Note: the PDK is modified. The flow below ran on ASAP7 with modified .lib files, in which the cells' delays, pin capacitances and power were randomly rescaled. The results are therefore not those of the original ASAP7. The other PDK files (.lef, .gds, wire RC) are unchanged.

===== src/rtl/mem_port_arbiter_pkg.sv =====
// Shared types and constants for the memory-port arbiter.
// Word-wide memory port shared by the instruction-side and data-side compressed caches.
package mem_arb_pkg;

   typedef enum logic [1:0] {
      IDLE  = 2'd0,
      WRITE = 2'd1,
      READ  = 2'd2
   } arb_state_t;

   localparam int unsigned DEF_BURST_LEN = 16;
   localparam int unsigned BURST_BITS    = $clog2(DEF_BURST_LEN);

endpackage


===== src/rtl/mem_port_arbiter_if.sv =====
// Requester handshake and main-memory port bundle for mem_port_arbiter.
// The arbiter connects through the slave modport; the environment uses master.
interface mem_port_arbiter_if #(
   parameter int unsigned NUM_REQ    = 2,
   parameter int unsigned ADDR_WIDTH = 32,
   parameter int unsigned WORD_WIDTH = 32
);
   logic [NUM_REQ-1:0]            req_valid;
   logic [NUM_REQ-1:0]            req_write;
   logic [NUM_REQ*ADDR_WIDTH-1:0] req_addr;
   logic [NUM_REQ*WORD_WIDTH-1:0] req_wdata;
   logic [NUM_REQ-1:0]            req_ready;
   logic [NUM_REQ-1:0]            rsp_valid;
   logic [WORD_WIDTH-1:0]         rsp_data;
   logic                          rsp_last;
   logic [ADDR_WIDTH-1:0]         memory_addr;
   logic                          memory_write_en;
   logic [WORD_WIDTH-1:0]         memory_write_data;
   logic                          memory_read_addr_valid;
   logic                          memory_read_ready;
   logic                          memory_read_valid;
   logic [WORD_WIDTH-1:0]         memory_read_data;
   logic                          protocol_err;

   modport master (
      output req_valid, req_write, req_addr, req_wdata,
      output memory_read_ready, memory_read_valid, memory_read_data,
      input  req_ready, rsp_valid, rsp_data, rsp_last,
      input  memory_addr, memory_write_en, memory_write_data, memory_read_addr_valid,
      input  protocol_err
   );

   modport slave (
      input  req_valid, req_write, req_addr, req_wdata,
      input  memory_read_ready, memory_read_valid, memory_read_data,
      output req_ready, rsp_valid, rsp_data, rsp_last,
      output memory_addr, memory_write_en, memory_write_data, memory_read_addr_valid,
      output protocol_err
   );

endinterface


===== src/rtl/mem_port_arbiter_rr_arbiter.sv =====
// Combinational round-robin picker: searches upward from last_grant_i+1 with wrap.
// Produces no grant while en_i is low.
module rr_arbiter #(
   parameter int unsigned NumReq = 2,
   localparam int unsigned IdxW  = (NumReq > 1) ? $clog2(NumReq) : 1
) (
   input  logic [NumReq-1:0] req_i,
   input  logic [IdxW-1:0]   last_grant_i,
   input  logic              en_i,
   output logic [NumReq-1:0] grant_o,
   output logic [IdxW-1:0]   grant_idx_o
);

   int unsigned idx;
   logic        found;

   always_comb begin
      grant_o     = '0;
      grant_idx_o = '0;
      found       = 1'b0;
      idx         = 0;
      for (int unsigned off = 1; off <= NumReq; off++) begin
         idx = (32'(last_grant_i) + off) % NumReq;
         if (en_i && !found && req_i[IdxW'(idx)]) begin
            found                 = 1'b1;
            grant_o[IdxW'(idx)]   = 1'b1;
            grant_idx_o           = IdxW'(idx);
         end
      end
   end

endmodule


===== src/rtl/mem_port_arbiter.sv =====
// Round-robin owner of the shared word-wide memory port: single writes or aligned burst reads,
// with the port locked for the whole transaction and returned words steered to the owner.
module mem_port_arbiter
   import mem_arb_pkg::*;
#(
   parameter int unsigned NUM_REQ    = 2,
   parameter int unsigned ADDR_WIDTH = 32,
   parameter int unsigned WORD_WIDTH = 32,
   parameter int unsigned BURST_LEN  = DEF_BURST_LEN
) (
   input  logic                clk,
   input  logic                rst,
   mem_port_arbiter_if.slave   bus
);

   localparam int unsigned BurstBits = $clog2(BURST_LEN);
   localparam int unsigned CntW      = BurstBits + 1;
   localparam int unsigned IdxW      = (NUM_REQ > 1) ? $clog2(NUM_REQ) : 1;

   arb_state_t             state_q, state_d;
   logic [IdxW-1:0]        last_grant_q, last_grant_d;
   logic [IdxW-1:0]        owner_q, owner_d;
   logic [ADDR_WIDTH-1:0]  base_q, base_d;
   logic [ADDR_WIDTH-1:0]  maddr_q, maddr_d;
   logic [WORD_WIDTH-1:0]  wdata_q, wdata_d;
   logic [CntW-1:0]        issue_cnt_q, issue_cnt_d;
   logic [CntW-1:0]        ret_cnt_q, ret_cnt_d;
   logic [NUM_REQ-1:0]     req_ready_q, req_ready_d;
   logic [NUM_REQ-1:0]     rsp_valid_q, rsp_valid_d;
   logic [WORD_WIDTH-1:0]  rsp_data_q, rsp_data_d;
   logic                   rsp_last_q, rsp_last_d;
   logic                   we_q, we_d;
   logic                   rav_q, rav_d;
   logic                   perr_q, perr_d;

   logic [NUM_REQ-1:0]     grant;
   logic [IdxW-1:0]        grant_idx;
   logic [ADDR_WIDTH-1:0]  g_addr;
   logic [WORD_WIDTH-1:0]  g_wdata;
   logic                   g_write;

   rr_arbiter #(
      .NumReq (NUM_REQ)
   ) u_rr_arbiter (
      .req_i        (bus.req_valid),
      .last_grant_i (last_grant_q),
      .en_i         (state_q == IDLE),
      .grant_o      (grant),
      .grant_idx_o  (grant_idx)
   );

   // One-hot AND-OR select of the granted requester's fields.
   always_comb begin
      g_addr  = '0;
      g_wdata = '0;
      g_write = 1'b0;
      for (int k = 0; k < NUM_REQ; k++) begin
         if (grant[k]) begin
            g_addr  = g_addr | bus.req_addr[k*ADDR_WIDTH +: ADDR_WIDTH];
            g_wdata = g_wdata | bus.req_wdata[k*WORD_WIDTH +: WORD_WIDTH];
            g_write = g_write | bus.req_write[k];
         end
      end
   end

   always_comb begin
      state_d      = state_q;
      last_grant_d = last_grant_q;
      owner_d      = owner_q;
      base_d       = base_q;
      maddr_d      = maddr_q;
      wdata_d      = wdata_q;
      issue_cnt_d  = issue_cnt_q;
      ret_cnt_d    = ret_cnt_q;
      req_ready_d  = '0;
      rsp_valid_d  = '0;
      rsp_data_d   = rsp_data_q;
      rsp_last_d   = 1'b0;
      we_d         = 1'b0;
      rav_d        = 1'b0;
      perr_d       = perr_q;

      unique case (state_q)
         IDLE: begin
            if (|grant) begin
               req_ready_d  = grant;
               last_grant_d = grant_idx;
               owner_d      = grant_idx;
               if (g_write) begin
                  maddr_d = g_addr;
                  wdata_d = g_wdata;
                  we_d    = 1'b1;
                  state_d = WRITE;
               end else begin
                  base_d      = g_addr & ~ADDR_WIDTH'(BURST_LEN - 1);
                  issue_cnt_d = '0;
                  ret_cnt_d   = '0;
                  state_d     = READ;
               end
            end
         end
         WRITE: state_d = IDLE;
         READ: begin
            // Issue and return sides advance independently.
            if (bus.memory_read_ready && (issue_cnt_q < CntW'(BURST_LEN))) begin
               maddr_d     = base_q | ADDR_WIDTH'(issue_cnt_q[BurstBits-1:0]);
               rav_d       = 1'b1;
               issue_cnt_d = issue_cnt_q + 1'b1;
            end
            if (bus.memory_read_valid) begin
               rsp_valid_d[owner_q] = 1'b1;
               rsp_data_d           = bus.memory_read_data;
               ret_cnt_d            = ret_cnt_q + 1'b1;
               if (ret_cnt_q == CntW'(BURST_LEN - 1)) begin
                  rsp_last_d = 1'b1;
                  state_d    = IDLE;
               end
            end
         end
         default: state_d = IDLE;
      endcase

      if (bus.memory_read_valid && (state_q != READ)) perr_d = 1'b1;
   end

   always_ff @(posedge clk or negedge rst) begin
      if (!rst) begin
         state_q      <= IDLE;
         last_grant_q <= IdxW'(NUM_REQ - 1);
         owner_q      <= '0;
         base_q       <= '0;
         maddr_q      <= '0;
         wdata_q      <= '0;
         issue_cnt_q  <= '0;
         ret_cnt_q    <= '0;
         req_ready_q  <= '0;
         rsp_valid_q  <= '0;
         rsp_data_q   <= '0;
         rsp_last_q   <= 1'b0;
         we_q         <= 1'b0;
         rav_q        <= 1'b0;
         perr_q       <= 1'b0;
      end else begin
         state_q      <= state_d;
         last_grant_q <= last_grant_d;
         owner_q      <= owner_d;
         base_q       <= base_d;
         maddr_q      <= maddr_d;
         wdata_q      <= wdata_d;
         issue_cnt_q  <= issue_cnt_d;
         ret_cnt_q    <= ret_cnt_d;
         req_ready_q  <= req_ready_d;
         rsp_valid_q  <= rsp_valid_d;
         rsp_data_q   <= rsp_data_d;
         rsp_last_q   <= rsp_last_d;
         we_q         <= we_d;
         rav_q        <= rav_d;
         perr_q       <= perr_d;
      end
   end

   assign bus.req_ready              = req_ready_q;
   assign bus.rsp_valid              = rsp_valid_q;
   assign bus.rsp_data               = rsp_data_q;
   assign bus.rsp_last               = rsp_last_q;
   assign bus.memory_addr            = maddr_q;
   assign bus.memory_write_en        = we_q;
   assign bus.memory_write_data      = wdata_q;
   assign bus.memory_read_addr_valid = rav_q;
   assign bus.protocol_err           = perr_q;

endmodule

===== src/flat_wrapper.sv =====
// flat-port wrapper written by rule: the top's interface ports become plain ports
module mem_port_arbiter_flat import mem_arb_pkg::*;
#(
   parameter int unsigned NUM_REQ    = 2,
   parameter int unsigned ADDR_WIDTH = 32,
   parameter int unsigned WORD_WIDTH = 32,
   parameter int unsigned BURST_LEN  = DEF_BURST_LEN
)
  (clk, rst, bus_req_valid, bus_req_write, bus_req_addr, bus_req_wdata, bus_memory_read_ready, bus_memory_read_valid, bus_memory_read_data, bus_req_ready, bus_rsp_valid, bus_rsp_data, bus_rsp_last, bus_memory_addr, bus_memory_write_en, bus_memory_write_data, bus_memory_read_addr_valid, bus_protocol_err);
  mem_port_arbiter_if #(.NUM_REQ(NUM_REQ), .ADDR_WIDTH(ADDR_WIDTH), .WORD_WIDTH(WORD_WIDTH)) bus_i ();
  input  logic clk;
  input  logic rst;
  input wire logic [$bits(bus_i.req_valid)-1:0] bus_req_valid;
  input wire logic [$bits(bus_i.req_write)-1:0] bus_req_write;
  input wire logic [$bits(bus_i.req_addr)-1:0] bus_req_addr;
  input wire logic [$bits(bus_i.req_wdata)-1:0] bus_req_wdata;
  input wire logic [$bits(bus_i.memory_read_ready)-1:0] bus_memory_read_ready;
  input wire logic [$bits(bus_i.memory_read_valid)-1:0] bus_memory_read_valid;
  input wire logic [$bits(bus_i.memory_read_data)-1:0] bus_memory_read_data;
  output wire logic [$bits(bus_i.req_ready)-1:0] bus_req_ready;
  output wire logic [$bits(bus_i.rsp_valid)-1:0] bus_rsp_valid;
  output wire logic [$bits(bus_i.rsp_data)-1:0] bus_rsp_data;
  output wire logic [$bits(bus_i.rsp_last)-1:0] bus_rsp_last;
  output wire logic [$bits(bus_i.memory_addr)-1:0] bus_memory_addr;
  output wire logic [$bits(bus_i.memory_write_en)-1:0] bus_memory_write_en;
  output wire logic [$bits(bus_i.memory_write_data)-1:0] bus_memory_write_data;
  output wire logic [$bits(bus_i.memory_read_addr_valid)-1:0] bus_memory_read_addr_valid;
  output wire logic [$bits(bus_i.protocol_err)-1:0] bus_protocol_err;
  assign bus_i.req_valid = bus_req_valid;
  assign bus_i.req_write = bus_req_write;
  assign bus_i.req_addr = bus_req_addr;
  assign bus_i.req_wdata = bus_req_wdata;
  assign bus_i.memory_read_ready = bus_memory_read_ready;
  assign bus_i.memory_read_valid = bus_memory_read_valid;
  assign bus_i.memory_read_data = bus_memory_read_data;
  assign bus_req_ready = bus_i.req_ready;
  assign bus_rsp_valid = bus_i.rsp_valid;
  assign bus_rsp_data = bus_i.rsp_data;
  assign bus_rsp_last = bus_i.rsp_last;
  assign bus_memory_addr = bus_i.memory_addr;
  assign bus_memory_write_en = bus_i.memory_write_en;
  assign bus_memory_write_data = bus_i.memory_write_data;
  assign bus_memory_read_addr_valid = bus_i.memory_read_addr_valid;
  assign bus_protocol_err = bus_i.protocol_err;
  mem_port_arbiter #(.NUM_REQ(NUM_REQ), .ADDR_WIDTH(ADDR_WIDTH), .WORD_WIDTH(WORD_WIDTH), .BURST_LEN(BURST_LEN)) u_core (.clk(clk), .rst(rst), .bus(bus_i));
endmodule

===== config.mk =====
export PLATFORM = asap7
export DESIGN_NAME = mem_port_arbiter_flat
export DESIGN_NICKNAME = d
export VERILOG_FILES = /design/src/rtl/mem_port_arbiter_pkg.sv /design/src/rtl/mem_port_arbiter_if.sv /design/src/rtl/mem_port_arbiter_rr_arbiter.sv /design/src/rtl/mem_port_arbiter.sv /design/src/flat_wrapper.sv
export SDC_FILE = /design/constraint.sdc
export NUM_CORES = 1
export LEC_CHECK = 0
export BUFFER_PORTS_ARGS = -buffer_cell BUFx2_ASAP7_75t_R
export CAP_MARGIN = 20
export CORE_MARGIN = 1
export CORE_UTILIZATION = 47
export CORNER = TC
export DETAILED_ROUTE_END_ITERATION = 6
export PLACE_DENSITY = 0.78
export SLEW_MARGIN = 0
export SYNTH_ARGS = -nofsm -noshare
export SYNTH_HDL_FRONTEND = slang
export SYNTH_SLANG_ARGS = --single-unit
export TC_NLDM_LIB_FILES = /design/modified/asap7sc7p5t_AO_RVT_TT_nldm_211120.lib /design/modified/asap7sc7p5t_INVBUF_RVT_TT_nldm_220122.lib /design/modified/asap7sc7p5t_OA_RVT_TT_nldm_211120.lib /design/modified/asap7sc7p5t_SIMPLE_RVT_TT_nldm_211120.lib /design/modified/asap7sc7p5t_SEQ_RVT_TT_nldm_220123.lib

===== constraint.sdc =====
# times in ps, capacitances in fF
create_clock -name clk -period 255 [get_ports clk]
set_input_delay 25.5 -clock clk [delete_from_list [all_inputs] [get_ports clk]]
set_output_delay 25.5 -clock clk [all_outputs]
set_load 5 [all_outputs]

===== asap7_excerpts/config.mk =====
# Excerpt of asap7/config.mk
# A value set with ?= is a default, which the design's own settings replace.
export DONT_USE_CELLS          = *x1p*_ASAP7* *xp*_ASAP7*
export DONT_USE_CELLS          += SDF* ICG*
export IO_PLACER_H             ?= M4
export IO_PLACER_V             ?= M5
export MIN_ROUTING_LAYER       ?= M2
export MIN_CLK_ROUTING_LAYER   ?= M4
export MAX_ROUTING_LAYER       ?= M7

===== asap7_excerpts/tech.lef =====
# Excerpt of asap7/lef/asap7_tech_1x_201209.lef
LAYER M2
  TYPE ROUTING ;
  DIRECTION HORIZONTAL ;
  WIDTH 0.018 ;
  PITCH 0.045 0.036 ;
END M2
LAYER M3
  TYPE ROUTING ;
  DIRECTION VERTICAL ;
  PITCH 0.036 ;
  WIDTH 0.018 ;
END M3
LAYER M4
  TYPE ROUTING ;
  DIRECTION HORIZONTAL ;
  PITCH 0.048 ;
  WIDTH 0.024 ;
END M4
LAYER M5
  TYPE ROUTING ;
  DIRECTION VERTICAL ;
  PITCH 0.048 ;
  WIDTH 0.024 ;
END M5
LAYER M6
  TYPE ROUTING ;
  DIRECTION HORIZONTAL ;
  PITCH 0.064 ;
  WIDTH 0.032 ;
END M6
LAYER M7
  TYPE ROUTING ;
  DIRECTION VERTICAL ;
  PITCH 0.064 ;
  WIDTH 0.032 ;
  TYPE ROUTING ;
  DIRECTION VERTICAL ;
END M7
# Excerpt of asap7/lef/asap7sc7p5t_28_R_1x_220121a.lef
SITE asap7sc7p5t
  CLASS CORE ;
  SIZE 0.054 BY 0.270 ;
END asap7sc7p5t

===== asap7_excerpts/setRC.tcl =====
# Excerpt of asap7/setRC.tcl
# kohm/um and fF/um, for estimates until the routed wires are extracted.
set_layer_rc -layer M2 -resistance 4.62311E-02 -capacitance 1.84542E-01
set_layer_rc -layer M3 -resistance 3.63251E-02 -capacitance 1.53955E-01
set_layer_rc -layer M4 -resistance 2.03083E-02 -capacitance 1.89434E-01
set_layer_rc -layer M5 -resistance 1.93005E-02 -capacitance 1.71593E-01
set_layer_rc -layer M6 -resistance 1.18619E-02 -capacitance 1.76146E-01
set_layer_rc -layer M7 -resistance 1.25311E-02 -capacitance 1.47030E-01
set_wire_rc -signal -resistance 3.23151E-02 -capacitance 1.73323E-01
set_wire_rc -clock -resistance 5.13971E-02 -capacitance 1.44549E-01

===== asap7_excerpts/modified/cells.lib =====
/* modified .lib (not the original values) */
/* An excerpt, not the whole library; the values are the modified ones that the flow read. Cells:
   for some kinds of gate, the type with the most instances after synthesis of run 1. It also covers
   part of the worst setup path after synthesis of run 1. Some of that path's arcs have their delay
   table, with only the index points near the path's slews and loads. Where several tables fit an
   arc's edges, the slowest sets its delay; tables that set no delay on this path are left out. The
   other tables are samples, cut to their first index points. All files have the units and
   conditions of the first. Everything else is left out. */
/* /design/modified/asap7sc7p5t_AO_RVT_TT_nldm_211120.lib (modified) */
library (asap7sc7p5t_AO_RVT_TT_nldm_211120) {
  delay_model : table_lookup;
  capacitive_load_unit (1,ff);
  leakage_power_unit : "1pW";
  time_unit : "1ps";
  voltage_unit : "1V";
  nom_voltage : 0.7;
  lu_table_template (delay_template_7x7_x1) {
    variable_1 : input_net_transition;
    variable_2 : total_output_net_capacitance;
  }
  cell (AO21x1_ASAP7_75t_R) {
    area : 0.08748;
    leakage_power () {
      value : 165.013;
    }
    pin (Y) {
      direction : output;
      function : "(A1 * A2) + (B)";
    }
    pin (A1) {
      direction : input;
      capacitance : 0.500422;
    }
    pin (A2) {
      direction : input;
      capacitance : 0.513018;
    }
    pin (B) {
      direction : input;
      capacitance : 0.513663;
    }
  }
  cell (AOI22x1_ASAP7_75t_R) {
    area : 0.1458;
    pin (Y) {
      direction : output;
      function : "(!A1 * !B1) + (!A1 * !B2) + (!A2 * !B1) + (!A2 * !B2)";
      timing () {
        related_pin : "B1";
        timing_sense : negative_unate;
        timing_type : combinational;
        when : "(!A1 * !A2 * B2)";
        cell_fall (delay_template_7x7_x1) {
          index_1 ("10, 20, 40");
          index_2 ("2.88, 5.76, 11.52");
          values ( \
            "14.536, 21.7065, 35.9702", \
            "16.6519, 23.7676, 38.103", \
            "20.3844, 28.0331, 42.3054" \
          );
        }
      }
    }
    pin (A1) {
      direction : input;
      capacitance : 0.964125;
    }
    pin (A2) {
      direction : input;
      capacitance : 1.08492;
    }
    pin (B1) {
      direction : input;
      capacitance : 0.87971;
    }
    pin (B2) {
      direction : input;
      capacitance : 1.00922;
    }
  }
}
/* /design/modified/asap7sc7p5t_INVBUF_RVT_TT_nldm_220122.lib (modified) */
library (asap7sc7p5t_INVBUF_RVT_TT_nldm_211120) {
  lu_table_template (delay_template_7x7_x1) {
    variable_1 : input_net_transition;
    variable_2 : total_output_net_capacitance;
  }
  cell (BUFx2_ASAP7_75t_R) {
    area : 0.0729;
    leakage_power () {
      value : 103.684;
    }
    pin (Y) {
      direction : output;
      function : "A";
    }
    pin (A) {
      direction : input;
      capacitance : 0.45948;
    }
  }
  cell (BUFx3_ASAP7_75t_R) {
    area : 0.08748;
    pin (Y) {
      direction : output;
      function : "A";
      timing () {
        related_pin : "A";
        timing_sense : positive_unate;
        timing_type : combinational;
        cell_fall (delay_template_7x7_x1) {
          index_1 ("20, 40");
          index_2 ("2.88, 5.76");
          values ( \
            "19.3891, 22.3782", \
            "24.4461, 27.5343" \
          );
        }
      }
    }
    pin (A) {
      direction : input;
      capacitance : 0.541447;
    }
  }
  cell (INVx1_ASAP7_75t_R) {
    area : 0.04374;
    leakage_power () {
      value : 62.9253;
    }
    pin (Y) {
      direction : output;
      function : "!A";
      timing () {
        related_pin : "A";
        timing_sense : negative_unate;
        timing_type : combinational;
        cell_rise (delay_template_7x7_x1) {
          index_1 ("5, 10, 20");
          index_2 ("0.72, 1.44");
          values ( \
            "6.49272, 9.25077", \
            "8.1774, 10.9189", \
            "10.8976, 14.3525" \
          );
        }
      }
    }
    pin (A) {
      direction : input;
      capacitance : 0.657124;
    }
  }
}
/* /design/modified/asap7sc7p5t_OA_RVT_TT_nldm_211120.lib (modified) */
library (asap7sc7p5t_OA_RVT_TT_nldm_211120) {
  lu_table_template (delay_template_7x7_x1) {
    variable_1 : input_net_transition;
    variable_2 : total_output_net_capacitance;
  }
  power_lut_template (power_template_7x7_x1) {
    variable_1 : input_transition_time;
    variable_2 : total_output_net_capacitance;
  }
  cell (OA21x2_ASAP7_75t_R) {
    area : 0.10206;
    leakage_power () {
      value : 163.596;
    }
    pin (Y) {
      direction : output;
      function : "(A1 * B) + (A2 * B)";
      internal_power () {
        related_pin : "B";
        when : "(!A1 * A2)";
        rise_power (power_template_7x7_x1) {
          index_1 ("5, 10, 20");
          index_2 ("1.44, 2.88");
          values ( \
            "0.128724, 0.134944", \
            "0.12598, 0.132013", \
            "0.122879, 0.125671" \
          );
        }
      }
    }
    pin (A1) {
      direction : input;
      capacitance : 0.549137;
    }
    pin (A2) {
      direction : input;
      capacitance : 0.579042;
    }
    pin (B) {
      direction : input;
      capacitance : 0.566927;
    }
  }
  cell (OAI21x1_ASAP7_75t_R) {
    area : 0.11664;
    pin (Y) {
      direction : output;
      function : "(!A1 * !A2) + (!B)";
      timing () {
        related_pin : "A2";
        timing_sense : negative_unate;
        timing_type : combinational;
        cell_rise (delay_template_7x7_x1) {
          index_1 ("5, 10, 20, 40");
          index_2 ("0.72, 1.44");
          values ( \
            "8.88569, 11.3247", \
            "10.0542, 12.5", \
            "12.1761, 14.7995", \
            "15.283, 18.4142" \
          );
        }
      }
    }
    pin (A1) {
      direction : input;
      capacitance : 1.10128;
    }
    pin (A2) {
      direction : input;
      capacitance : 0.942972;
    }
    pin (B) {
      direction : input;
      capacitance : 1.23818;
    }
  }
}
/* /design/modified/asap7sc7p5t_SIMPLE_RVT_TT_nldm_211120.lib (modified) */
library (asap7sc7p5t_SIMPLE_RVT_TT_nldm_211120) {
  lu_table_template (delay_template_7x7_x1) {
    variable_1 : input_net_transition;
    variable_2 : total_output_net_capacitance;
  }
  power_lut_template (power_template_7x7_x1) {
    variable_1 : input_transition_time;
    variable_2 : total_output_net_capacitance;
  }
  cell (AND2x2_ASAP7_75t_R) {
    area : 0.08748;
    leakage_power () {
      value : 137.803;
    }
    pin (Y) {
      direction : output;
      function : "(A * B)";
    }
    pin (A) {
      direction : input;
      capacitance : 0.555825;
    }
    pin (B) {
      direction : input;
      capacitance : 0.60527;
    }
  }
  cell (AND3x2_ASAP7_75t_R) {
    area : 0.10206;
    pin (Y) {
      direction : output;
      function : "(A * B * C)";
      timing () {
        related_pin : "C";
        timing_sense : positive_unate;
        timing_type : combinational;
        cell_rise (delay_template_7x7_x1) {
          index_1 ("20, 40, 80");
          index_2 ("1.44, 2.88, 5.76");
          values ( \
            "30.9159, 35.0958, 42.0574", \
            "34.064, 38.2915, 45.2653", \
            "39.0379, 43.3663, 50.4782" \
          );
        }
      }
    }
    pin (A) {
      direction : input;
      capacitance : 0.679027;
    }
    pin (B) {
      direction : input;
      capacitance : 0.633426;
    }
    pin (C) {
      direction : input;
      capacitance : 0.671731;
    }
  }
  cell (NAND2x1_ASAP7_75t_R) {
    area : 0.08748;
    leakage_power () {
      value : 101.271;
    }
    pin (Y) {
      direction : output;
      function : "(!A) + (!B)";
      timing () {
        related_pin : "A";
        timing_sense : negative_unate;
        timing_type : combinational;
        cell_rise (delay_template_7x7_x1) {
          index_1 ("40, 80");
          index_2 ("0.72, 1.44, 2.88");
          values ( \
            "18.1318, 21.5223, 27.3234", \
            "24.8125, 29.6204, 37.3593" \
          );
        }
      }
      internal_power () {
        related_pin : "B";
        rise_power (power_template_7x7_x1) {
          index_1 ("5, 10, 20");
          index_2 ("0.72, 1.44");
          values ( \
            "0.174506, 0.181447", \
            "0.16764, 0.173079", \
            "0.160849, 0.164987" \
          );
        }
      }
    }
    pin (A) {
      direction : input;
      capacitance : 1.24763;
    }
    pin (B) {
      direction : input;
      capacitance : 1.24782;
    }
  }
  cell (NOR2x1_ASAP7_75t_R) {
    area : 0.08748;
    leakage_power () {
      value : 78.7803;
    }
    pin (Y) {
      direction : output;
      function : "(!A * !B)";
      timing () {
        related_pin : "A";
        timing_sense : negative_unate;
        timing_type : combinational;
        cell_rise (delay_template_7x7_x1) {
          index_1 ("5, 10");
          index_2 ("0.72, 1.44");
          values ( \
            "9.4011, 12.243", \
            "10.9242, 13.7885" \
          );
        }
      }
    }
    pin (A) {
      direction : input;
      capacitance : 0.991346;
    }
    pin (B) {
      direction : input;
      capacitance : 1.00701;
    }
  }
  cell (OR3x1_ASAP7_75t_R) {
    area : 0.08748;
    leakage_power () {
      value : 114.592;
    }
    pin (Y) {
      direction : output;
      function : "(A) + (B) + (C)";
      timing () {
        related_pin : "A";
        timing_sense : positive_unate;
        timing_type : combinational;
        cell_rise (delay_template_7x7_x1) {
          index_1 ("5, 10");
          index_2 ("0.72, 1.44, 2.88");
          values ( \
            "17.8283, 21.9291, 29.7221", \
            "20.0737, 24.1668, 31.9721" \
          );
        }
      }
    }
    pin (A) {
      direction : input;
      capacitance : 0.550103;
    }
    pin (B) {
      direction : input;
      capacitance : 0.514348;
    }
    pin (C) {
      direction : input;
      capacitance : 0.514614;
    }
  }
  cell (TIEHIx1_ASAP7_75t_R) {
    area : 0.04374;
    leakage_power () {
      value : 0.929443;
    }
    pin (H) {
      direction : output;
      function : "1";
    }
  }
}
/* /design/modified/asap7sc7p5t_SEQ_RVT_TT_nldm_220123.lib (modified) */
library (asap7sc7p5t_SEQ_RVT_TT_nldm_220123) {
  lu_table_template (delay_template_7x7) {
    variable_1 : input_net_transition;
    variable_2 : total_output_net_capacitance;
  }
  power_lut_template (passive_power_template_7x1) {
    variable_1 : input_transition_time;
  }
  cell (DFFASRHQNx1_ASAP7_75t_R) {
    area : 0.37908;
    leakage_power () {
      value : 375.122;
    }
    pin (QN) {
      direction : output;
      function : "IQN";
      timing () {
        related_pin : "CLK";
        timing_sense : non_unate;
        timing_type : rising_edge;
        cell_fall (delay_template_7x7) {
          index_1 ("5, 10, 20");
          index_2 ("1.44, 2.88, 5.76, 11.52");
          values ( \
            "68.0156, 78.6428, 94.355, 119.644", \
            "70.0337, 80.6661, 96.3782, 121.673", \
            "73.9638, 84.5983, 100.313, 125.61" \
          );
        }
      }
    }
    pin (CLK) {
      direction : input;
      capacitance : 0.41198;
      internal_power () {
        when : "(!D * !RESETN * !SETN * !QN)";
        rise_power (passive_power_template_7x1) {
          index_1 ("5, 10, 20");
          values ( \
            "0.232302, 0.229774, 0.225528" \
          );
        }
      }
    }
    pin (D) {
      direction : input;
      capacitance : 0.499894;
    }
    pin (RESETN) {
      direction : input;
      capacitance : 0.658413;
    }
    pin (SETN) {
      direction : input;
      capacitance : 0.960711;
    }
    ff (IQN,IQNN) {
      clear : "!SETN";
      clocked_on : "CLK";
      next_state : "!D";
      preset : "!RESETN";
    }
  }
}

Results with the modified .lib:
======== Use of the excerpt's cells after synthesis of run 1 ========
cells by type
  library cell                   number  area (um^2)
  DFFASRHQNx1                    146     55.346
  INVx1                          118     5.161
  OA21x2                         73      7.450
  NAND2x1                        66      5.774
  AND2x2                         64      5.599
  AO21x1                         39      3.412
  OR3x1                          33      2.887
  NOR2x1                         32      2.799
  BUFx2                          30      2.187
  BUFx3                          11      0.962
  OAI21x1                        3       0.350
  AOI22x1                        1       0.146
  AND3x2                         1       0.102
  TIEHIx1                        1       0.044
  types not in the excerpt (17)  100     12.991
  all cells                      718     105.209

======== Worst setup path after synthesis of run 1, arc by arc ========
OpenSTA, ideal clock, no wires.
launch
  path type ............................... reg-to-reg
  clock arrival at the launching flip-flop .. 0.0 ps
arc by arc
  library cell  arc        edges         input transition (ps)  fanout  output load (fF)  arc delay (ps)  arrival at the output (ps)
  DFFASRHQNx1   CLK -> QN  rise -> fall  0.0                    5       3.74              81.3            81.3
  NAND2x1       A -> Y     fall -> rise  51.0                   2       1.59              24.4            105.7
  AND3x2        C -> Y     rise -> rise  25.8                   5       2.72              35.5            141.3
  AOI22x1       B1 -> Y    rise -> fall  20.0                   9       5.82              23.9            165.2
  BUFx3         A -> Y     fall -> fall  38.9                   10      4.52              25.9            191.1
  OA211x2       C -> Y     fall -> fall  12.5                   1       0.94              32.8            223.9
  OAI21x1       A2 -> Y    fall -> rise  11.9                   1       0.50              9.7             233.6
end of the path
  arrival ................................. 233.6 ps
  data required time ...................... 223.6 ps
  slack ................................... -10.0 ps

Results with the modified .lib:
==> results.sh, run 1 <==
export IMPL_cp_max_fo=7
export IMPL_grt_pass1_wl_um=4290
export IMPL_overflow=0
export IMPL_crit_required_ps=308
export IMPL_routed_wl_um=2820
export IMPL_htree_levels=4
export IMPL_violations="negative setup slack"
export IMPL_critPathCaptureType="register"
export IMPL_clock_tree_buffer_depth=2
export IMPL_path_depth=8
export IMPL_ioPinCount=272
export IMPL_status="complete, but fails checks"
export IMPL_drive_above_1_share_pct=51.9
export IMPL_dp_cells=1258
export IMPL_slew_viol_final=0
export IMPL_power_density_nw_per_um2=27100
export IMPL_final_cells=1469
export IMPL_postPlaceCellArea_sq_um=137
export IMPL_stdcell_area_sq_um=158
export IMPL_route_detailed_drc=0
export IMPL_skew_ps=4.00
export IMPL_core_area_sq_um=221
export IMPL_regArea_sq_um=55.3
export IMPL_p_leak_nw=116
export IMPL_setup_viol=69
export IMPL_port_buffers=271
export IMPL_yosysWarningCount=1
export IMPL_slew_headroom_pct=67.7
export IMPL_ctsRootBufferMaster="BUFx4"
export IMPL_multi_input_area_sq_um=40.5
export IMPL_finalCritPeriodShare_pct=103
export IMPL_place_gp_congestion=0.539
export IMPL_dp_hpwl_um=1900
export IMPL_final_common_cell="BUFx2"
export IMPL_slowest_delay_ps=68
export IMPL_dr_pass1_iters=4
export IMPL_final_cell_mix="BUFx2, DFFASRHQNx1, TIEHIx1"
export IMPL_final_nets=1515
export IMPL_regToRegSetupSlack_ps=-7
export IMPL_fp_dieH_um=17.0
export IMPL_netlist_cell_type_count=31
export IMPL_clock_latency_ps=61
export IMPL_hold_class="in2reg"
export IMPL_path_buf_inv=3
export IMPL_rr_worst_depth=8
export IMPL_pre_cts_ws_ps=-6.50
export IMPL_cts_sinks=146
export IMPL_vias=9416
export IMPL_num_rows=55
export IMPL_clkTransAtPathRegs_ps=12
export IMPL_die_w_um=17.0
export IMPL_grt_pass1_vias=8932
export IMPL_slowest_stage="DFFASRHQNx1"
export IMPL_syn_to_final_growth_pct=50.0
export IMPL_rsz0062_at_grt="yes"
export IMPL_ys_ff_latch=146
export IMPL_wl_per_cell_um=1.92
export IMPL_die_area_sq_um=288
export IMPL_max_freq_mhz=3820
export IMPL_nFillCells=1068
export IMPL_worst_pin_slew_ps=103
export IMPL_grt_max_degree=59
export IMPL_report_final_hold_viol_count=0
export IMPL_hold_depth=3
export IMPL_syn_area_per_cell_sq_um=0.147
export IMPL_critical_path_class="reg2reg"
export IMPL_initial_core_util_pct=47.5
export IMPL_cts_buffers=17
export IMPL_synth_top_cell_area_share_pct=52.6
export IMPL_ys_seq_area_share_pct=52.6
export IMPL_grtUsageTotal_pct=11.6
export IMPL_post_route_min_period_ps=262
export IMPL_synthTopCellsByArea="DFFASRHQNx1, OA21x2, NAND2x1"
export IMPL_final_core_utilization_pct=71.3
export IMPL_avgViaCountPerCell=6.41
export IMPL_crit_chain="BUFx3 -> AND2x4 -> AND3x4 -> BUFx6f -> BUFx12f -> AO32x1 -> OR3x1 -> AND2x2"
export IMPL_cts_tree="built"
export IMPL_cp_data_arrival_time_ps=315
export IMPL_netlist_instances=718
export IMPL_drt_initial_drc_count=246
export IMPL_ir_drop_mv=8.38
export IMPL_cap_violations=0
export IMPL_n_antenna_cell=0
export IMPL_post_synth_top_area_cell="DFFASRHQNx1"
export IMPL_startpoint_type="register"
export IMPL_critPathTopFamily="simple AND/OR/NAND/NOR gates"
export IMPL_syn_area_sq_um=105
export IMPL_ant_nets=0
export IMPL_setup_ws_ps=-7.04
synthesized netlist by cell type (all sizes together):
cell / n
DFFASRHQN: 146
INV: 122
OA21: 73
NAND2: 67
AND2: 64
BUF: 49
AO21: 39
AO221: 35
NOR2: 33
OR3: 33
AO32: 29
AND3: 7
OR2: 4
AO222: 3
OA211: 3
OAI21: 3
AOI211: 2
AOI21: 2
AO211: 1
AO31: 1
AOI22: 1
TIEHI: 1
through the flow:
step	power, mW	setup TNS, ps	hold slack [ps]
after CTS	4.17	-83.5	0.0259
after detailed placement	3.41	-159	21.3
after floorplan	2.85	-18.2	-5.70
final	4.28	-255	4.31
after global routing	4.42	-776	0.0704
after global placement	3.39	-62.0	21.0
registers in the layout, indices dropped and copies added (netlist names):
| name | cells |
|---|---|
| u_core.base_q | 28 |
| u_core.bus.memory_addr | 32 |
| u_core.bus.memory_read_addr_valid | 1 |
| u_core.bus.memory_write_data | 32 |
| u_core.bus.memory_write_en | 1 |
| u_core.bus.protocol_err | 1 |
| u_core.bus.req_ready | 2 |
| u_core.bus.rsp_data | 32 |
| u_core.bus.rsp_last | 1 |
| u_core.bus.rsp_valid | 2 |
| u_core.issue_cnt_q | 5 |
| u_core.last_grant_q | 1 |
| u_core.owner_q | 1 |
| u_core.ret_cnt_q | 5 |
| u_core.state_q | 2 |
layer usage:
layer	global-route usage (%)	wire, um
M2	25.4	922
M3	23.5	1370
M4	3.53	353
M5	4.56	175
M6	0	0
M7	0	0
worst paths after layout:
path,from,to
worst max-delay path,u_core.state_q[1],u_core.bus.memory_addr[10]
max in group asynchronous,rst,u_core.last_grant_q
worst min register to register,u_core.owner_q,u_core.owner_q
worst min-delay path,bus_req_addr[32],u_core.bus.memory_addr[0]
min in group asynchronous,rst,u_core.bus.memory_addr[18]
worst max register to register,u_core.state_q[1],u_core.bus.memory_addr[10]
area by class of cell:
type / count / share of cell area, %
multi-input combinational: 400 / 25.7
clock inverter: 9 / 0.443
sequential: 146 / 35.1
tap: 110 / 2.03
tie: 146 / 4.05
timing repair buffer: 514 / 26.2
clock buffer: 22 / 3.08
inverter: 122 / 3.43
logic make-up after synthesis:
| family | Yosys count | synth area share [%] |
|---|---|---|
| simple gates | 208 | 17.4 |
| other cells | 1 | 0.0416 |
| buf+inv | 171 | 9.24 |
| flops | 146 | 52.6 |
| compound gates | 192 | 20.7 |
power by group:
| part | internal [mW] | total, mW | switching, mW |
|---|---|---|---|
| logic | 1.10 | 2.39 | 1.28 |
| registers | 1.02 | 1.23 | 0.209 |
| clock network | 0.412 | 0.666 | 0.255 |
| total | 2.53 | 4.28 | 1.75 |
tightest hold or removal path: cells and delay by family:
family	cells	cell delay (ps)
AOI/OAI and AO/OA	2	43
buffers and inverters	1	12
repair_timing:
action,4_1_cts,5_1_grt
setup endpoints to repair,75,100
resized for setup,14,17
hold endpoints to repair,171,8
pin swaps,10,27
hold buffers,143,8
setup buffers,6,17
gates cloned,4,2
Power figures use the tool's default switching activity.
==> run 2: changes to the inputs <==
- CAP_MARGIN: 20 -> unset
- CORE_UTILIZATION: 47 -> 46
- PLACE_DENSITY: 0.78 -> 0.77
Results with the modified .lib:
==> run 2 against run 1 <==
The run still ends with negative setup slack unresolved. Flip-flop and latch count unchanged. Die area up 1.9%. Via count is 2.4% lower. Sequential power hardly changed. Combinational power barely moved. Clock skew is 0.14 ps lower. Clock power fell by 2%. Utilization is 1.6 points lower. Wire length fell by 4.4%. Largest power group unchanged.
==> results.sh, run 2 (synthesized netlist as in run 1, its figures left out) <==
export IMPL_status="complete, but fails checks"
export IMPL_violations="negative setup slack"
export IMPL_ioPinCount=272
export IMPL_worst_pin_slew_ps=138
export IMPL_final_cells=1452
export IMPL_slew_headroom_pct=56.9
export IMPL_overflow=0
export IMPL_die_area_sq_um=293
export IMPL_max_freq_mhz=3840
export IMPL_ir_drop_mv=10.4
export IMPL_n_antenna_cell=0
export IMPL_critical_path_class="reg2reg"
export IMPL_cp_data_arrival_time_ps=300
export IMPL_wl_per_cell_um=1.86
export IMPL_crit_required_ps=295
export IMPL_ctsRootBufferMaster="BUFx4"
export IMPL_hold_class="in2reg"
export IMPL_seq_power_share_pct=28.9
export IMPL_dr_pass1_iters=4
export IMPL_port_buffers=271
export IMPL_power_density_nw_per_um2=27200
export IMPL_p_leak_nw=113
export IMPL_rsz0062_at_grt="yes"
export IMPL_clock_latency_ps=62
export IMPL_dp_cells=1248
export IMPL_critPathCaptureType="register"
export IMPL_cap_violations=0
export IMPL_skew_ps=3.86
export IMPL_initial_core_util_pct=47.0
export IMPL_power_switching_mw=1.76
export IMPL_cts_buffers=17
export IMPL_switching_share_pct=41.5
export IMPL_grt_max_degree=42
export IMPL_cts_sinks=146
export IMPL_fp_dieH_um=17.1
export IMPL_grt_pass1_wl_um=4170
export IMPL_cp_max_fo=16
export IMPL_regToRegSetupSlack_ps=-6
export IMPL_routed_wl_um=2700
export IMPL_rr_worst_depth=7
export IMPL_core_area_sq_um=224
export IMPL_route_detailed_drc=0
export IMPL_ant_nets=0
export IMPL_avgViaCountPerCell=6.33
export IMPL_syn_to_final_growth_pct=48.4
export IMPL_grtUsageTotal_pct=10.9
export IMPL_cts_tree="built"
export IMPL_report_final_hold_viol_count=0
export IMPL_clock_tree_buffer_depth=2
export IMPL_die_w_um=17.1
export IMPL_slew_viol_final=0
export IMPL_drive_above_1_share_pct=51.7
export IMPL_pwr_share_clk_pct=15.3
export IMPL_final_cell_mix="BUFx2, DFFASRHQNx1, TIEHIx1"
export IMPL_setup_viol=49
export IMPL_nFillCells=1049
export IMPL_final_nets=1497
export IMPL_clkTransAtPathRegs_ps=15
export IMPL_vias=9189
export IMPL_hold_depth=4
export IMPL_setup_ws_ps=-5.63
export IMPL_stdcell_area_sq_um=156
export IMPL_startpoint_type="register"
export IMPL_place_gp_congestion=0.533
export IMPL_drt_initial_drc_count=275
export IMPL_dp_hpwl_um=1870
export IMPL_htree_levels=4
export IMPL_final_common_cell="BUFx2"
export IMPL_finalCritPeriodShare_pct=102
export IMPL_grt_pass1_vias=8561
export IMPL_num_rows=55
export IMPL_post_route_min_period_ps=261
export IMPL_pwr_share_comb_pct=55.8
export IMPL_postPlaceCellArea_sq_um=136
export IMPL_intPower_mw=2.49
-- run 2: cell types whose count changed in the layout (fill, tap and decap cells not counted), moves of 2 or more --
cell / previous run / this run
BUFx10: 18 / 16
BUFx2: 422 / 420
BUFx3: 63 / 47
BUFx6f: 20 / 22
INVx5: 2 / 5
INVx6: 0 / 3
NAND2x1: 66 / 58
NAND2x2: 1 / 9
NOR2x1: 27 / 31
NOR2x2: 6 / 2
-- run 2: area by class of cell --
| class | instances | area (sq um) | area share (%) |
|---|---|---|---|
| Multi-Input combinational cell | 400 | 40.8 | 26.1 |
| Sequential cell | 146 | 55.3 | 35.5 |
| Clock inverter | 13 | 1.22 | 0.785 |
| Clock buffer | 19 | 4.24 | 2.72 |
| Inverter | 122 | 5.41 | 3.47 |
| Tap cell | 110 | 3.21 | 2.05 |
| Timing Repair Buffer | 496 | 39.5 | 25.3 |
| Tie cell | 146 | 6.39 | 4.09 |
-- run 2: worst paths after layout --
check,from,endpoint
max,u_core.state_q[1],u_core.bus.memory_write_data[2]
min,bus_memory_read_data[14],u_core.bus.rsp_data[14]
max reg2reg,u_core.state_q[1],u_core.bus.memory_write_data[2]
min reg2reg,u_core.owner_q,u_core.owner_q
max in group asynchronous,rst,u_core.last_grant_q
min in group asynchronous,rst,u_core.base_q[9]
-- run 2: critical path, cell delays in order (launching register included) --
cell and delay, ps:
DFFASRHQNx1 73, AND2x4 29, AND3x4 27, BUFx12f 16, AOI22x1 24, BUFx6f 23, AO221x1 21, OA21x2 19
-- run 2: layer usage --
metal | global-route usage [%] | share of wire (%) | wire (um)
M6 | 0 | 0 | 0
M7 | 0 | 0 | 0
M3 | 21.1 | 48 | 1290
M2 | 24.0 | 34 | 917
M4 | 3.87 | 12 | 320
M5 | 4.83 | 6.3 | 171
-- run 2: timing repair --
action | 4_1_cts | 5_1_grt
setup buffers | 5 | 15
endpoints found under the hold margin | 128 | 5
hold buffers | 144 | 6
pin swaps | 0 | 18
resized for setup | 4 | 25
gates cloned | 0 | 2
endpoints found under the setup margin | 57 | 124
-- run 2: power groups by stage --
stage	sequential, mW	combinational, mW	clock, mW
floorplan	1.21	1.64	0
global placement	1.22	2.15	0
detailed placement	1.23	2.17	0
CTS	1.22	2.25	0.658
global route	1.25	2.47	0.677
finish	1.23	2.37	0.650
-- run 2: stage by stage --
stage | hold slack [ps] | setup WS (ps) | setup TNS, ps | util [%] | power [mW]
final | 2.88 | -5.63 | -117 | 69.8 | 4.25
after global routing | 0.208 | -10.2 | -654 | 69.8 | 4.39
after CTS | 0.129 | -3.86 | -75.7 | 68.4 | 4.13
after detailed placement | 34.3 | -1.90 | -15.0 | 60.9 | 3.40
after global placement | 32.5 | 0.421 | 0 | 60.9 | 3.38
after floorplan | -5.70 | -3.60 | -18.2 | - | 2.85
==> run 3: changes to the inputs <==
- SKIP_LAST_GASP: unset -> 1
Results with the modified .lib:
==> run 3 against run 2 <==
Flip-flop and latch count unchanged. Wire length up 2.0%. Combinational power up 3%. Maximum frequency down 0.60%. Utilization up 0.62 points. The run still ends with negative setup slack unresolved. Critical path depth unchanged. Clock skew up 0.40 ps. Critical path type unchanged. Sequential share of layout area down 0.31 points. Sequential power about the same. Setup slack worse by 1.6 ps. Largest cell class unchanged.
==> results.sh, run 3 (synthesized netlist as in run 1, its figures left out) <==
export IMPL_status="complete, but fails checks"
export IMPL_violations="negative setup slack"
export IMPL_cap_violations=0
export IMPL_drt_initial_drc_count=227
export IMPL_post_route_min_period_ps=262
export IMPL_skew_ps=4.26
export IMPL_final_common_cell="BUFx2"
export IMPL_grt_pass1_wl_um=4170
export IMPL_crit_required_ps=295
export IMPL_pre_cts_ws_ps=-1.90
export IMPL_setup_ws_ps=-7.19
export IMPL_p_leak_nw=115
export IMPL_die_w_um=17.1
export IMPL_vias=9311
export IMPL_path_depth=7
export IMPL_postPlaceCellArea_sq_um=136
export IMPL_cts_buffers=17
export IMPL_num_rows=55
export IMPL_worst_pin_slew_ps=143
export IMPL_final_cell_mix="BUFx2, DFFASRHQNx1, TIEHIx1"
export IMPL_htree_levels=4
export IMPL_cp_data_arrival_time_ps=302
export IMPL_cts_tree="built"
export IMPL_grtUsageTotal_pct=10.9
export IMPL_critPathCaptureType="register"
export IMPL_critPathTopFamily="flip-flops"
export IMPL_slowest_stage="DFFASRHQNx1"
export IMPL_overflow=0
export IMPL_core_area_sq_um=224
export IMPL_initial_core_util_pct=47.0
export IMPL_slew_headroom_pct=55.2
export IMPL_dr_pass1_iters=4
export IMPL_grt_max_degree=42
export IMPL_syn_to_final_growth_pct=49.7
export IMPL_regArea_sq_um=55.3
export IMPL_multi_input_area_sq_um=40.8
export IMPL_place_gp_congestion=0.533
export IMPL_ctsRootBufferMaster="BUFx4"
export IMPL_nFillCells=1042
export IMPL_die_area_sq_um=293
export IMPL_finalCritPeriodShare_pct=103
export IMPL_clkTransAtPathRegs_ps=14
export IMPL_dp_hpwl_um=1870
export IMPL_avgViaCountPerCell=6.37
export IMPL_clock_tree_buffer_depth=2
export IMPL_routed_wl_um=2750
export IMPL_ioPinCount=272
export IMPL_startpoint_type="register"
export IMPL_port_buffers=271
export IMPL_n_antenna_cell=0
export IMPL_grt_pass1_vias=8557
export IMPL_max_freq_mhz=3810
export IMPL_setup_tns_ps=-203
export IMPL_hold_slack_ps=2.69
export IMPL_cp_max_fo=16
export IMPL_report_final_hold_viol_count=0
export IMPL_stdcell_area_sq_um=157
export IMPL_rr_worst_depth=7
export IMPL_wl_per_cell_um=1.88
export IMPL_setup_viol=65
export IMPL_final_nets=1507
export IMPL_path_buf_inv=2
export IMPL_hold_depth=4
export IMPL_slew_viol_final=0
export IMPL_rsz0062_at_grt="yes"
export IMPL_clock_latency_ps=63
export IMPL_ant_nets=0
export IMPL_crit_chain="AND2x4 -> AND3x4 -> BUFx12f -> AOI22x1 -> BUFx6f -> AO221x1 -> OA21x2"
export IMPL_p_total_mw=4.31
export IMPL_slowest_delay_ps=74
export IMPL_route_detailed_drc=0
export IMPL_cts_sinks=146
export IMPL_power_density_nw_per_um2=27400
export IMPL_drive_above_1_share_pct=51.9
export IMPL_critical_path_class="reg2reg"
export IMPL_fp_dieH_um=17.1
export IMPL_hold_class="in2reg"
export IMPL_ir_drop_mv=9.81
[run 3: cell types whose count changed in the layout (fill, tap and decap cells not counted), sizes merged]
cell  delta
BUF     +10
[run 3: power by group]
part | internal [mW] | switching [mW]
combinational | 1.14 | 1.29
clock | 0.372 | 0.279
sequential | 1.02 | 0.210
[run 3: worst register-to-register path, stage by stage, from the launching register on]
cell and delay, ps:
DFFASRHQNx1 74, AND2x4 29, AND3x4 26, BUFx12f 15, AOI22x1 29, BUFx6f 25
AO221x1 24, OA21x2 19
[run 3: per-stage QoR]
step,std cells,utilization [%]
floorplan,863,-
global placement,1248,60.9
detailed placement,1248,60.9
CTS,1429,68.3
global route,1462,70.4
finish,1462,70.4
[run 3: final timing paths]
kind                                        start                                to  slack (ps)
worst max-delay path            u_core.state_q[1]   u_core.bus.memory_write_data[2]          -7
worst min-delay path            bus_req_wdata[29]  u_core.bus.memory_write_data[29]           3
worst max register to register  u_core.state_q[1]   u_core.bus.memory_write_data[2]          -7
worst min register to register     u_core.owner_q                    u_core.owner_q          70
max in group asynchronous                     rst               u_core.last_grant_q         148
min in group asynchronous                     rst        u_core.bus.memory_addr[10]           3
[run 3: timing repair]
action,4_1_cts,5_1_grt
cloned,0,6
hold endpoints to repair,128,5
setup buffers,5,21
pin swaps,0,15
setup endpoints to repair,57,125
hold buffers,144,6
resized for setup,3,31
[run 3: cell type report]
| cell class | instances | share of cell area (%) |
|---|---|---|
| sequential | 146 | 35.1 |
| tap | 110 | 2.04 |
| clock inverter | 13 | 0.778 |
| multi-input combinational | 400 | 25.9 |
| tie | 146 | 4.06 |
| inverter | 122 | 3.44 |
| clock buffer | 19 | 2.69 |
| timing repair buffer | 506 | 25.9 |
[run 3: per-layer routing]
metal  part of all wire (%)  wire length, um  global-route usage, %
M2                       34              943                   24.1
M3                       48             1310                   21.1
M4                       12              328                   3.87
M5                      6.2              170                   4.83
M6                        0                0                      0
M7                        0                0                      0
